===== config.mk =====
export PLATFORM = ihp-sg13g2
export DESIGN_NAME = calc_sequencer_flat
export DESIGN_NICKNAME = d
export VERILOG_FILES = /design/src/rtl/calc_sequencer_if.sv /design/src/rtl/calc_sequencer.sv /design/src/flat_wrapper.sv
export SDC_FILE = /design/constraint.sdc
export NUM_CORES = 1
export LEC_CHECK = 0
export BUFFER_PORTS_ARGS = -buffer_cell sg13g2_buf_2
export CORE_UTILIZATION = 45
export DETAILED_ROUTE_END_ITERATION = 6
export PLACE_DENSITY = 0.65
export SETUP_SLACK_MARGIN = 0.02
export SYNTH_ARGS = -nofsm -noshare
export SYNTH_HDL_FRONTEND = slang
export SYNTH_SLANG_ARGS = --single-unit

===== constraint.sdc =====
create_clock -name clk -period 2.59 [get_ports clk]
set_input_delay 0.1295 -clock clk [delete_from_list [all_inputs] [get_ports clk]]
set_output_delay 0.1295 -clock clk [all_outputs]
set_load 0.1 [all_outputs]

===== src/rtl/calc_sequencer_if.sv =====
// Board-facing signal bundle for the calculator sequencer: switch and key
// inputs plus the registered result and status outputs for the HEX decoders.
interface calc_sequencer_if #(
  parameter int WIDTH = 4
);
  logic [9:0]         SW;
  logic [3:0]         KEY;
  logic [2*WIDTH-1:0] result;
  logic [1:0]         op;
  logic               busy;
  logic               valid;
  logic               neg;
  logic               err;

  modport master (
    output SW, KEY,
    input  result, op, busy, valid, neg, err
  );

  modport slave (
    input  SW, KEY,
    output result, op, busy, valid, neg, err
  );
endinterface


===== src/rtl/calc_sequencer.sv =====
// Calculator sequencer: synchronizes and debounces the four KEY buttons,
// turns presses into prioritized operation requests, then runs ADD/SUB in
// one cycle and MUL/DIV iteratively (one partial product / quotient bit per
// cycle) before holding a registered result with status flags.
module calc_sequencer #(
  parameter int WIDTH           = 4,
  parameter int DEBOUNCE_CYCLES = 16
) (
  input  logic clk,
  input  logic rst,
  calc_sequencer_if.slave bus
);
  localparam int DW = $clog2(DEBOUNCE_CYCLES + 1);
  localparam int CW = $clog2(WIDTH);
  localparam logic [1:0] OP_ADD = 2'd0;
  localparam logic [1:0] OP_SUB = 2'd1;
  localparam logic [1:0] OP_MUL = 2'd2;
  localparam logic [1:0] OP_DIV = 2'd3;

  typedef enum logic [1:0] {IDLE, EXEC, DONE} state_t;

  // Input path. The synchronizer holds raw KEY levels (1 = released) and
  // clears to 0, so after reset the keys look pressed until real released
  // levels arrive; this keeps arm low for a key held through reset.
  logic [3:0]    keyMeta_q, keySync_q;
  logic [3:0]    deb_q, debPrev_q;
  logic [DW-1:0] debCnt_q [4];
  logic          arm_q;

  // Sequencer and datapath registers
  state_t             state_q, state_d;
  logic [WIDTH-1:0]   a_q, a_d, b_q, b_d;
  logic [1:0]         op_q, op_d;
  logic [CW-1:0]      cnt_q, cnt_d;
  logic [2*WIDTH-1:0] acc_q, acc_d;
  logic [WIDTH-1:0]   rem_q, rem_d, quot_q, quot_d;
  logic [2*WIDTH-1:0] result_q, result_d;
  logic               busy_q, busy_d, valid_q, valid_d, neg_q, neg_d, err_q, err_d;

  logic [3:0]         pressEvt;
  logic               evValid;
  logic [1:0]         evOp;
  logic               lastStep;
  logic [2*WIDTH-1:0] mulAddend, mulSum;
  logic [CW-1:0]      divIdx;
  logic [WIDTH:0]     divShift, divDiff;
  logic               divBit;
  logic [WIDTH-1:0]   divRemNext, divQuotNext;
  logic               swUnused;

  assign swUnused = ^bus.SW[9:8];

  // Synchronize, debounce and arm the key inputs
  always_ff @(posedge clk) begin
    if (rst) begin
      keyMeta_q <= '0;
      keySync_q <= '0;
      deb_q     <= '0;
      debPrev_q <= '0;
      arm_q     <= 1'b0;
      for (int i = 0; i < 4; i++) debCnt_q[i] <= '0;
    end else begin
      keyMeta_q <= bus.KEY;
      keySync_q <= keyMeta_q;
      debPrev_q <= deb_q;
      if (deb_q == 4'b0000 && keySync_q == 4'b1111) arm_q <= 1'b1;
      for (int i = 0; i < 4; i++) begin
        if (~keySync_q[i] != deb_q[i]) begin
          if (debCnt_q[i] == DW'(DEBOUNCE_CYCLES - 1)) begin
            deb_q[i]    <= ~keySync_q[i];
            debCnt_q[i] <= '0;
          end else begin
            debCnt_q[i] <= debCnt_q[i] + 1'b1;
          end
        end else begin
          debCnt_q[i] <= '0;
        end
      end
    end
  end

  assign pressEvt = deb_q & ~debPrev_q & {4{arm_q}};
  assign evValid  = |pressEvt;
  assign evOp     = pressEvt[0] ? OP_ADD :
                    pressEvt[1] ? OP_SUB :
                    pressEvt[2] ? OP_MUL : OP_DIV;

  // State and datapath register; reset abandons any operation in flight
  always_ff @(posedge clk) begin
    if (rst) begin
      state_q  <= IDLE;
      a_q      <= '0;
      b_q      <= '0;
      op_q     <= OP_ADD;
      cnt_q    <= '0;
      acc_q    <= '0;
      rem_q    <= '0;
      quot_q   <= '0;
      result_q <= '0;
      busy_q   <= 1'b0;
      valid_q  <= 1'b0;
      neg_q    <= 1'b0;
      err_q    <= 1'b0;
    end else begin
      state_q  <= state_d;
      a_q      <= a_d;
      b_q      <= b_d;
      op_q     <= op_d;
      cnt_q    <= cnt_d;
      acc_q    <= acc_d;
      rem_q    <= rem_d;
      quot_q   <= quot_d;
      result_q <= result_d;
      busy_q   <= busy_d;
      valid_q  <= valid_d;
      neg_q    <= neg_d;
      err_q    <= err_d;
    end
  end

  // Next-state logic: accept a request when not executing, step the
  // iterative ops, and register the result on the final EXEC cycle
  always_comb begin
    state_d     = state_q;
    a_d         = a_q;
    b_d         = b_q;
    op_d        = op_q;
    cnt_d       = cnt_q;
    acc_d       = acc_q;
    rem_d       = rem_q;
    quot_d      = quot_q;
    result_d    = result_q;
    busy_d      = busy_q;
    valid_d     = valid_q;
    neg_d       = neg_q;
    err_d       = err_q;
    lastStep    = (cnt_q == CW'(WIDTH - 1));
    mulAddend   = b_q[cnt_q] ? ({{WIDTH{1'b0}}, a_q} << cnt_q) : '0;
    mulSum      = acc_q + mulAddend;
    divIdx      = CW'(WIDTH - 1) - cnt_q;
    divShift    = {rem_q, a_q[divIdx]};
    divBit      = (divShift >= {1'b0, b_q});
    divDiff     = divShift - {1'b0, b_q};
    divRemNext  = divBit ? divDiff[WIDTH-1:0] : divShift[WIDTH-1:0];
    divQuotNext = {quot_q[WIDTH-2:0], divBit};

    case (state_q)
      IDLE, DONE: begin
        if (evValid) begin
          a_d     = bus.SW[WIDTH-1:0];
          b_d     = bus.SW[2*WIDTH-1:WIDTH];
          op_d    = evOp;
          cnt_d   = '0;
          acc_d   = '0;
          rem_d   = '0;
          quot_d  = '0;
          busy_d  = 1'b1;
          valid_d = 1'b0;
          state_d = EXEC;
        end
      end
      EXEC: begin
        case (op_q)
          OP_ADD: begin
            result_d = {{WIDTH{1'b0}}, a_q} + {{WIDTH{1'b0}}, b_q};
            neg_d    = 1'b0;
            err_d    = 1'b0;
            state_d  = DONE;
          end
          OP_SUB: begin
            result_d = (a_q < b_q) ? {{WIDTH{1'b0}}, b_q - a_q}
                                   : {{WIDTH{1'b0}}, a_q - b_q};
            neg_d    = (a_q < b_q);
            err_d    = 1'b0;
            state_d  = DONE;
          end
          OP_MUL: begin
            acc_d = mulSum;
            cnt_d = cnt_q + 1'b1;
            if (lastStep) begin
              result_d = mulSum;
              neg_d    = 1'b0;
              err_d    = 1'b0;
              state_d  = DONE;
            end
          end
          default: begin
            if (b_q == '0) begin
              result_d = '0;
              neg_d    = 1'b0;
              err_d    = 1'b1;
              state_d  = DONE;
            end else begin
              rem_d  = divRemNext;
              quot_d = divQuotNext;
              cnt_d  = cnt_q + 1'b1;
              if (lastStep) begin
                result_d = {divRemNext, divQuotNext};
                neg_d    = 1'b0;
                err_d    = 1'b0;
                state_d  = DONE;
              end
            end
          end
        endcase
        if (state_d == DONE) begin
          busy_d  = 1'b0;
          valid_d = 1'b1;
        end
      end
      default: state_d = IDLE;
    endcase
  end

  assign bus.result = result_q;
  assign bus.op     = op_q;
  assign bus.busy   = busy_q;
  assign bus.valid  = valid_q;
  assign bus.neg    = neg_q;
  assign bus.err    = err_q;
endmodule


===== src/flat_wrapper.sv =====
// flat-port wrapper written by rule: the top's interface ports become plain ports
module calc_sequencer_flat 
#(
  parameter int WIDTH           = 4,
  parameter int DEBOUNCE_CYCLES = 16
)
  (clk, rst, bus_SW, bus_KEY, bus_result, bus_op, bus_busy, bus_valid, bus_neg, bus_err);
  calc_sequencer_if #(.WIDTH(WIDTH)) bus_i ();
  input  logic clk;
  input  logic rst;
  input wire logic [$bits(bus_i.SW)-1:0] bus_SW;
  input wire logic [$bits(bus_i.KEY)-1:0] bus_KEY;
  output wire logic [$bits(bus_i.result)-1:0] bus_result;
  output wire logic [$bits(bus_i.op)-1:0] bus_op;
  output wire logic [$bits(bus_i.busy)-1:0] bus_busy;
  output wire logic [$bits(bus_i.valid)-1:0] bus_valid;
  output wire logic [$bits(bus_i.neg)-1:0] bus_neg;
  output wire logic [$bits(bus_i.err)-1:0] bus_err;
  assign bus_i.SW = bus_SW;
  assign bus_i.KEY = bus_KEY;
  assign bus_result = bus_i.result;
  assign bus_op = bus_i.op;
  assign bus_busy = bus_i.busy;
  assign bus_valid = bus_i.valid;
  assign bus_neg = bus_i.neg;
  assign bus_err = bus_i.err;
  calc_sequencer #(.WIDTH(WIDTH), .DEBOUNCE_CYCLES(DEBOUNCE_CYCLES)) u_core (.clk(clk), .rst(rst), .bus(bus_i));
endmodule

==> impl_metrics.csv, run 1 <==
group,metric,value,unit
synthesis,synthesis.area,0.00836,sq mm
min_path,hold_class,"reg -> reg",
synthesis,synth_cell_types,36,
sta,skew,5.32,ps
finish,drive_above_1_share,0.0744,
die,row_count,35,
power_and_ir_drop,p_leak,566,nW
route,wl_metal4,534,microns
synthesis,synth_cells,540,
route,drc,0,
setup_path,cpPeakStageDelay,340,ps
finish,diodes,0,
power_and_ir_drop,p_per_area,264,mW/mm^2
cts,cts.path.max_buffers,2,
route,wl_metal2,8360,microns
cts,ctsRootBufferMaster,"buf_4",
die,fp.coreArea,0.0180,sq mm
sta,drv_fanout,1,
run_status,status,"complete, but fails checks",
die,tap_cells,0,
global_route,gr-total-overflow,0,
finish,area_growth,14.1,%
sta,tightestPinTransition,362,ps
finish,final_cell_mix,"78 x dfrbpq_1, 78 x tiehi, 71 x nand2_1",
setup_path,cpMaxStageDelayCell,"nor4_1",
sta,setup_tns,0,ps
sta,setup_viol,0,
power_and_ir_drop,switching_share,0.145,
power_and_ir_drop,p_clk_frac,0.313,
route,wl_metal3,6010,microns
cts,htreeDepth,4,
sta,finalWorstPathRequiredPeriod,1990,ps
setup_path,critical_path.cell_chain,"buf_1 -> inv_1 -> nor4_1 -> or4_1 -> nand4_1 -> and3_1 -> nor2_2 -> a221oi_1 -> xor2_1 -> o21ai_1",
die,die_w,171,microns
setup_path,worst_ep_required_time,2790,ps
cts,cts_tree,"built",
sta,finalHoldViolations,0,
sta,max-slew-margin-rel,0.856,
route,viasPerCell,5.97,
sta,finalCritPeriodShare,0.770,
power_and_ir_drop,vdd_drop_max,4.44,mV
cts,clk_latency,330,ps
global_route,grt_first_pass_wirelength,24300,microns
cts,cts_resized,0,
cts,numCtsBuffers,17,
finish,layout.nets,688,
die,dieArea,0.0294,sq mm
route,drt_iter0_drc,277,
global_route,grt_max_degree,17,
synthesis,ys.flop_type,"dfrbpq_1",
placement,dp_hpwl,11500,microns
setup_path,cp_max_fo,8,
die,start_util,0.465,
job,drv_cap,0,
power_and_ir_drop,pwr-share-seq,0.661,
synthesis,synth_area_per_cell,15.5,sq um
run_status,violations,"max-fanout violations",
die,ioPinCount,30,
cts,clock_sinks,78,
placement,io_buffers,27,
sta,finalMaxSlewViolations,0,
setup_path,cp-end-kind,"flop",
die,die_y,171,microns
route,drtAntennaViolNets,0,
global_route,grt_use_total,0.0726,
route,drt-total-wl,14900,microns
sta,fmax,0.502,GHz
sta,holdWs,257,ps
power_and_ir_drop,p_comb_frac,0.026,
setup_path,crit_type,"reg -> reg",
global_route,grt_pass1_vias,3893,
power_and_ir_drop,power.switching,366,uW
cts,path_clk_slew,30,ps
global_route,antenna_found_initial,0,
setup_path,cp-start-kind,"flop",
synthesis,synth_warnings,1,
cts,cts_setup_buffers,0,
route,dr.pass1.iters,5,
synthesis,ys_seq_elements,78,
placement,place_congestion,0.472,
sta,rsz0062_at_grt,"false",
synthesis,ys_seq_area_frac,0.457,
route,wl_per_cell,22.2,microns
route,vias,4009,
setup_path,cp.arrival,2200,ps
power_and_ir_drop,intPower,2.15,mW
[worst paths after layout]
| check | from | end | slack, ps | depth (start not counted) |
|---|---|---|---|---|
| setup reg to reg | u_core.b_q[1] | u_core.bus.result[7] | 600 | 10 |
| setup / recovery | u_core.b_q[1] | u_core.bus.result[7] | 600 | 10 |
| hold / removal | u_core.keyMeta_q[0] | u_core.keySync_q[0] | 260 | 1 |
| hold reg to reg | u_core.keyMeta_q[0] | u_core.keySync_q[0] | 260 | 1 |
[synth_stat cells (all sizes together), types with 5 or more instances]
cell type / n / area share
a21oi: 48 / 0.053
dfrbpq: 78 / 0.46
a221oi: 7 / 0.012
nor2: 52 / 0.046
nand2b: 15 / 0.016
buf: 32 / 0.055
xor2: 14 / 0.024
nor2b: 26 / 0.028
nand4: 14 / 0.018
inv: 23 / 0.016
and2: 8 / 0.0087
xnor2: 20 / 0.035
or3: 8 / 0.012
o21ai: 53 / 0.057
a21o: 9 / 0.014
and4: 5 / 0.0087
a22oi: 5 / 0.0065
nand2: 71 / 0.062
nand3: 27 / 0.029
[routing by layer]
layer	GRT usage	part of all wire	vias up
Metal5	0	0.0021	-
Metal1	-	-	2090
Metal2	0.193	0.56	1806
Metal3	0.107	0.40	109
Metal4	0	0.036	4
[power groups by stage]
stage | Sequential (mW) | Combinational [mW] | Clock, mW
CTS | 1.66 | 0.0645 | 0.808
detailed placement | 1.68 | 0.0507 | 0
global placement | 1.68 | 0.0493 | 0
finish | 1.66 | 0.0659 | 0.786
floorplan | 1.68 | 0.0372 | 0
global route | 1.66 | 0.0755 | 0.864
[stage by stage]
stage                     total power, mW  setup WS [ps]  cell area (sq um)  instances  utilization
after floorplan                      1.71           1070               8920        617            -
after global placement               1.73            705               8890        638        0.495
after detailed placement             1.73            626               8890        638        0.495
after CTS                            2.54            601               9540        672        0.531
after global routing                 2.60            398               9540        672        0.531
final                                2.52            597               9540        672        0.531
[kinds of logic (layout without fill, tap and decap cells)]
family                 count (synthesis)  count (layout)  synth area share
multiplexers                           4               4            0.0135
AND/OR/NAND/NOR                      246             246             0.256
buffers and inverters                 55             110            0.0709
other                                  1              78          0.000868
AO/OA/AOI/OAI                        122             122             0.143
XOR/XNOR                              34              34            0.0590
flip-flops                            78              78             0.457
[critical path, delay by kind of cell, from the launching register on]
| kind | cells | cell delay, ps |
|---|---|---|
| compound gates | 2 | 250 |
| buf+inv | 2 | 310 |
| flops | 1 | 220 |
| xor+xnor | 1 | 130 |
| simple gates | 5 | 940 |
[layout make-up]
cell class                 instances  area, sq um
clock buffer                      17          392
clock inverter                     2         10.9
fill                            1038         8430
inverter                          23          132
multi-input combinational        406         3940
sequential                        78         3820
tie                               78          566
timing repair buffer              68          679
[flip-flops by register name, summed over array words and instances (netlist names), 4 cells and up]
signal             flops
u_core.b_q             4
u_core.acc_q           8
u_core.debCnt_q       20
u_core.debPrev_q       4
u_core.bus.result      8
u_core.deb_q           4
u_core.keySync_q       4
u_core.rem_q           4
u_core.a_q             4
u_core.keyMeta_q       4
[what timing repair did]
action                     CTS  global route
setup endpoints to repair    0             0
hold endpoints to repair    14             0
hold buffers                15             0
No activity file was read; power rests on OpenSTA's default activity.
==> inputs of run 2 (changes only) <==
clock period = 1.9 ns   (was 2.59 ns; I/O delays follow)
==> impl_metrics.csv, run 2 (synthesis gave the netlist of run 1 again) <==
group,metric,value,unit
setup_path,reg2reg_to,"u_core.bus.result[7]",
power_and_ir_drop,power.total,3.42,mW
job,drv_cap,0,
sta,drv_fanout,1,
finish,diodes,0,
setup_path,worst_ep_required_time,2120,ps
cts,path_clk_slew,30,ps
die,start_util,0.465,
setup_path,cp_max_fo,8,
cts,numCtsBuffers,17,
setup_path,crit_end,"u_core.bus.result[7]",
setup_path,reg2reg_depth,10,
placement,dp_hpwl,11500,microns
global_route,grt_first_pass_wirelength,24200,microns
sta,setup_tns,0,ps
setup_path,cp-start-kind,"flop",
power_and_ir_drop,p_leak,562,nW
placement,io_buffers,27,
sta,tightestPinTransition,356,ps
power_and_ir_drop,p_per_area,354,mW/mm^2
finish,final_cell_mix,"78 x tiehi, 77 x dfrbpq_1, 71 x nand2_1",
sta,finalHoldViolations,0,
cts,ctsRootBufferMaster,"buf_4",
route,drc,0,
power_and_ir_drop,vdd_drop_max,10.1,mV
min_path,hold_class,"reg -> reg",
global_route,antenna_found_initial,0,
die,dieArea,0.0294,sq mm
finish,layout.nets,700,
cts,clock_sinks,78,
route,drt_iter0_drc,231,
setup_path,cp-end-kind,"flop",
setup_path,cpMaxStageDelayCell,"a221oi_1",
finish,layout_commonest_cell,"tiehi",
die,row_count,35,
finish,final_cells,684,
sta,rsz0062_at_grt,"true",
setup_path,cpPeakStageDelay,270,ps
cts,htreeDepth,4,
sta,skew,15.4,ps
die,tap_cells,0,
min_path,hold_path_depth,1,
global_route,grt_pass1_vias,3886,
sta,finalCritPeriodShare,0.947,
route,drtAntennaViolNets,0,
setup_path,cp.depth,10,
finish,drive_above_1_share,0.0877,
finish,regMostFlops,"u_core.debCnt_q",
route,vias,4044,
sta,fmax,0.556,GHz
setup_path,path_delay_family,"simple AND/OR/NAND/NOR gates",
setup_path,reg2reg_slack,100,ps
finish,area_growth,15.4,%
sta,finalMaxSlewViolations,0,
die,ioPinCount,30,
finish,largest_reg_flops,20,
setup_path,cp_num_buf_inv,1,
route,dr.pass1.iters,4,
setup_path,cp-startpoint,"u_core.cnt_q[0]",
placement,place_congestion,0.461,
global_route,gr-total-overflow,0,
cts,cts_tree,"built",
setup_path,cp.arrival,2020,ps
global_route,grt_max_degree,17,
placement,placed_cells,646,
route,drt-total-wl,15100,microns
sta,max-slew-margin-rel,0.858,
run_status,violations,"max-fanout violations",
cts,cts.path.max_buffers,2,
global_route,grt_use_total,0.0726,
setup_path,critical_path.cell_chain,"buf_2 -> nand3b_1 -> a21oi_1 -> or4_1 -> nand4_1 -> and3_2 -> nand2_1 -> a221oi_1 -> xor2_1 -> o21ai_1",
die,die_y,171,microns
sta,holdWs,257,ps
setup_path,crit_type,"reg -> reg",
cts,clk_latency,340,ps
run_status,status,"complete, but fails checks",
die,fp.coreArea,0.0180,sq mm
route,wl_per_cell,22.1,microns
sta,setup_viol,0,
die,die_w,171,microns
route,viasPerCell,5.91,
finish,fin_util,0.537,
setup_path,r2r_start,"u_core.cnt_q[0]",
sta,finalWorstPathRequiredPeriod,1800,ps
[run 2: changes by cell type in the layout (fill, tap and decap cells not counted), sizes merged]
cell,change
buf,+14
dlygate4sd3,-2
[run 2: power by group]
group          total (mW)  switching [mW]  internal (mW)
Sequential           2.27          0.0160           2.25
Clock                1.06           0.426          0.637
Combinational      0.0870          0.0473         0.0397
[run 2: final cells by class]
cell class	instances	area, sq um
Multi-Input combinational cell	406	3970
Clock buffer	17	392
Clock inverter	2	10.9
Inverter	23	132
Sequential cell	78	3820
Fill cell	1026	8320
Tie cell	78	566
Timing Repair Buffer	80	757
[run 2: worst min path at each step]
stage                              from                  end
global placement    u_core.keyMeta_q[2]  u_core.keySync_q[2]
global route        u_core.keyMeta_q[1]  u_core.keySync_q[1]
detailed placement  u_core.keyMeta_q[2]  u_core.keySync_q[2]
CTS                 u_core.keyMeta_q[2]  u_core.keySync_q[2]
floorplan                    bus_KEY[0]  u_core.keyMeta_q[0]
finish              u_core.keyMeta_q[1]  u_core.keySync_q[1]
[run 2: layer usage]
metal | GRT usage | routed length [microns] | vias to the layer above
Metal5 | 0 | 19 | -
Metal4 | 0 | 618 | 4
Metal2 | 0.197 | 8460 | 1804
Metal1 | - | - | 2119
Metal3 | 0.104 | 6030 | 117
[run 2: repair_timing]
item,4_1_cts,5_1_grt
setup buffers,0,6
hold endpoints to repair,13,0
hold buffers,13,0
endpoints found under the setup margin,0,8
gates resized for setup,0,6
[run 2: through the flow]
stage	cell area, sq um	setup slack (ps)
detailed placement	8960	109
CTS	9570	49.4
global placement	8960	166
floorplan	8920	381
global route	9650	-13.1
finish	9650	102
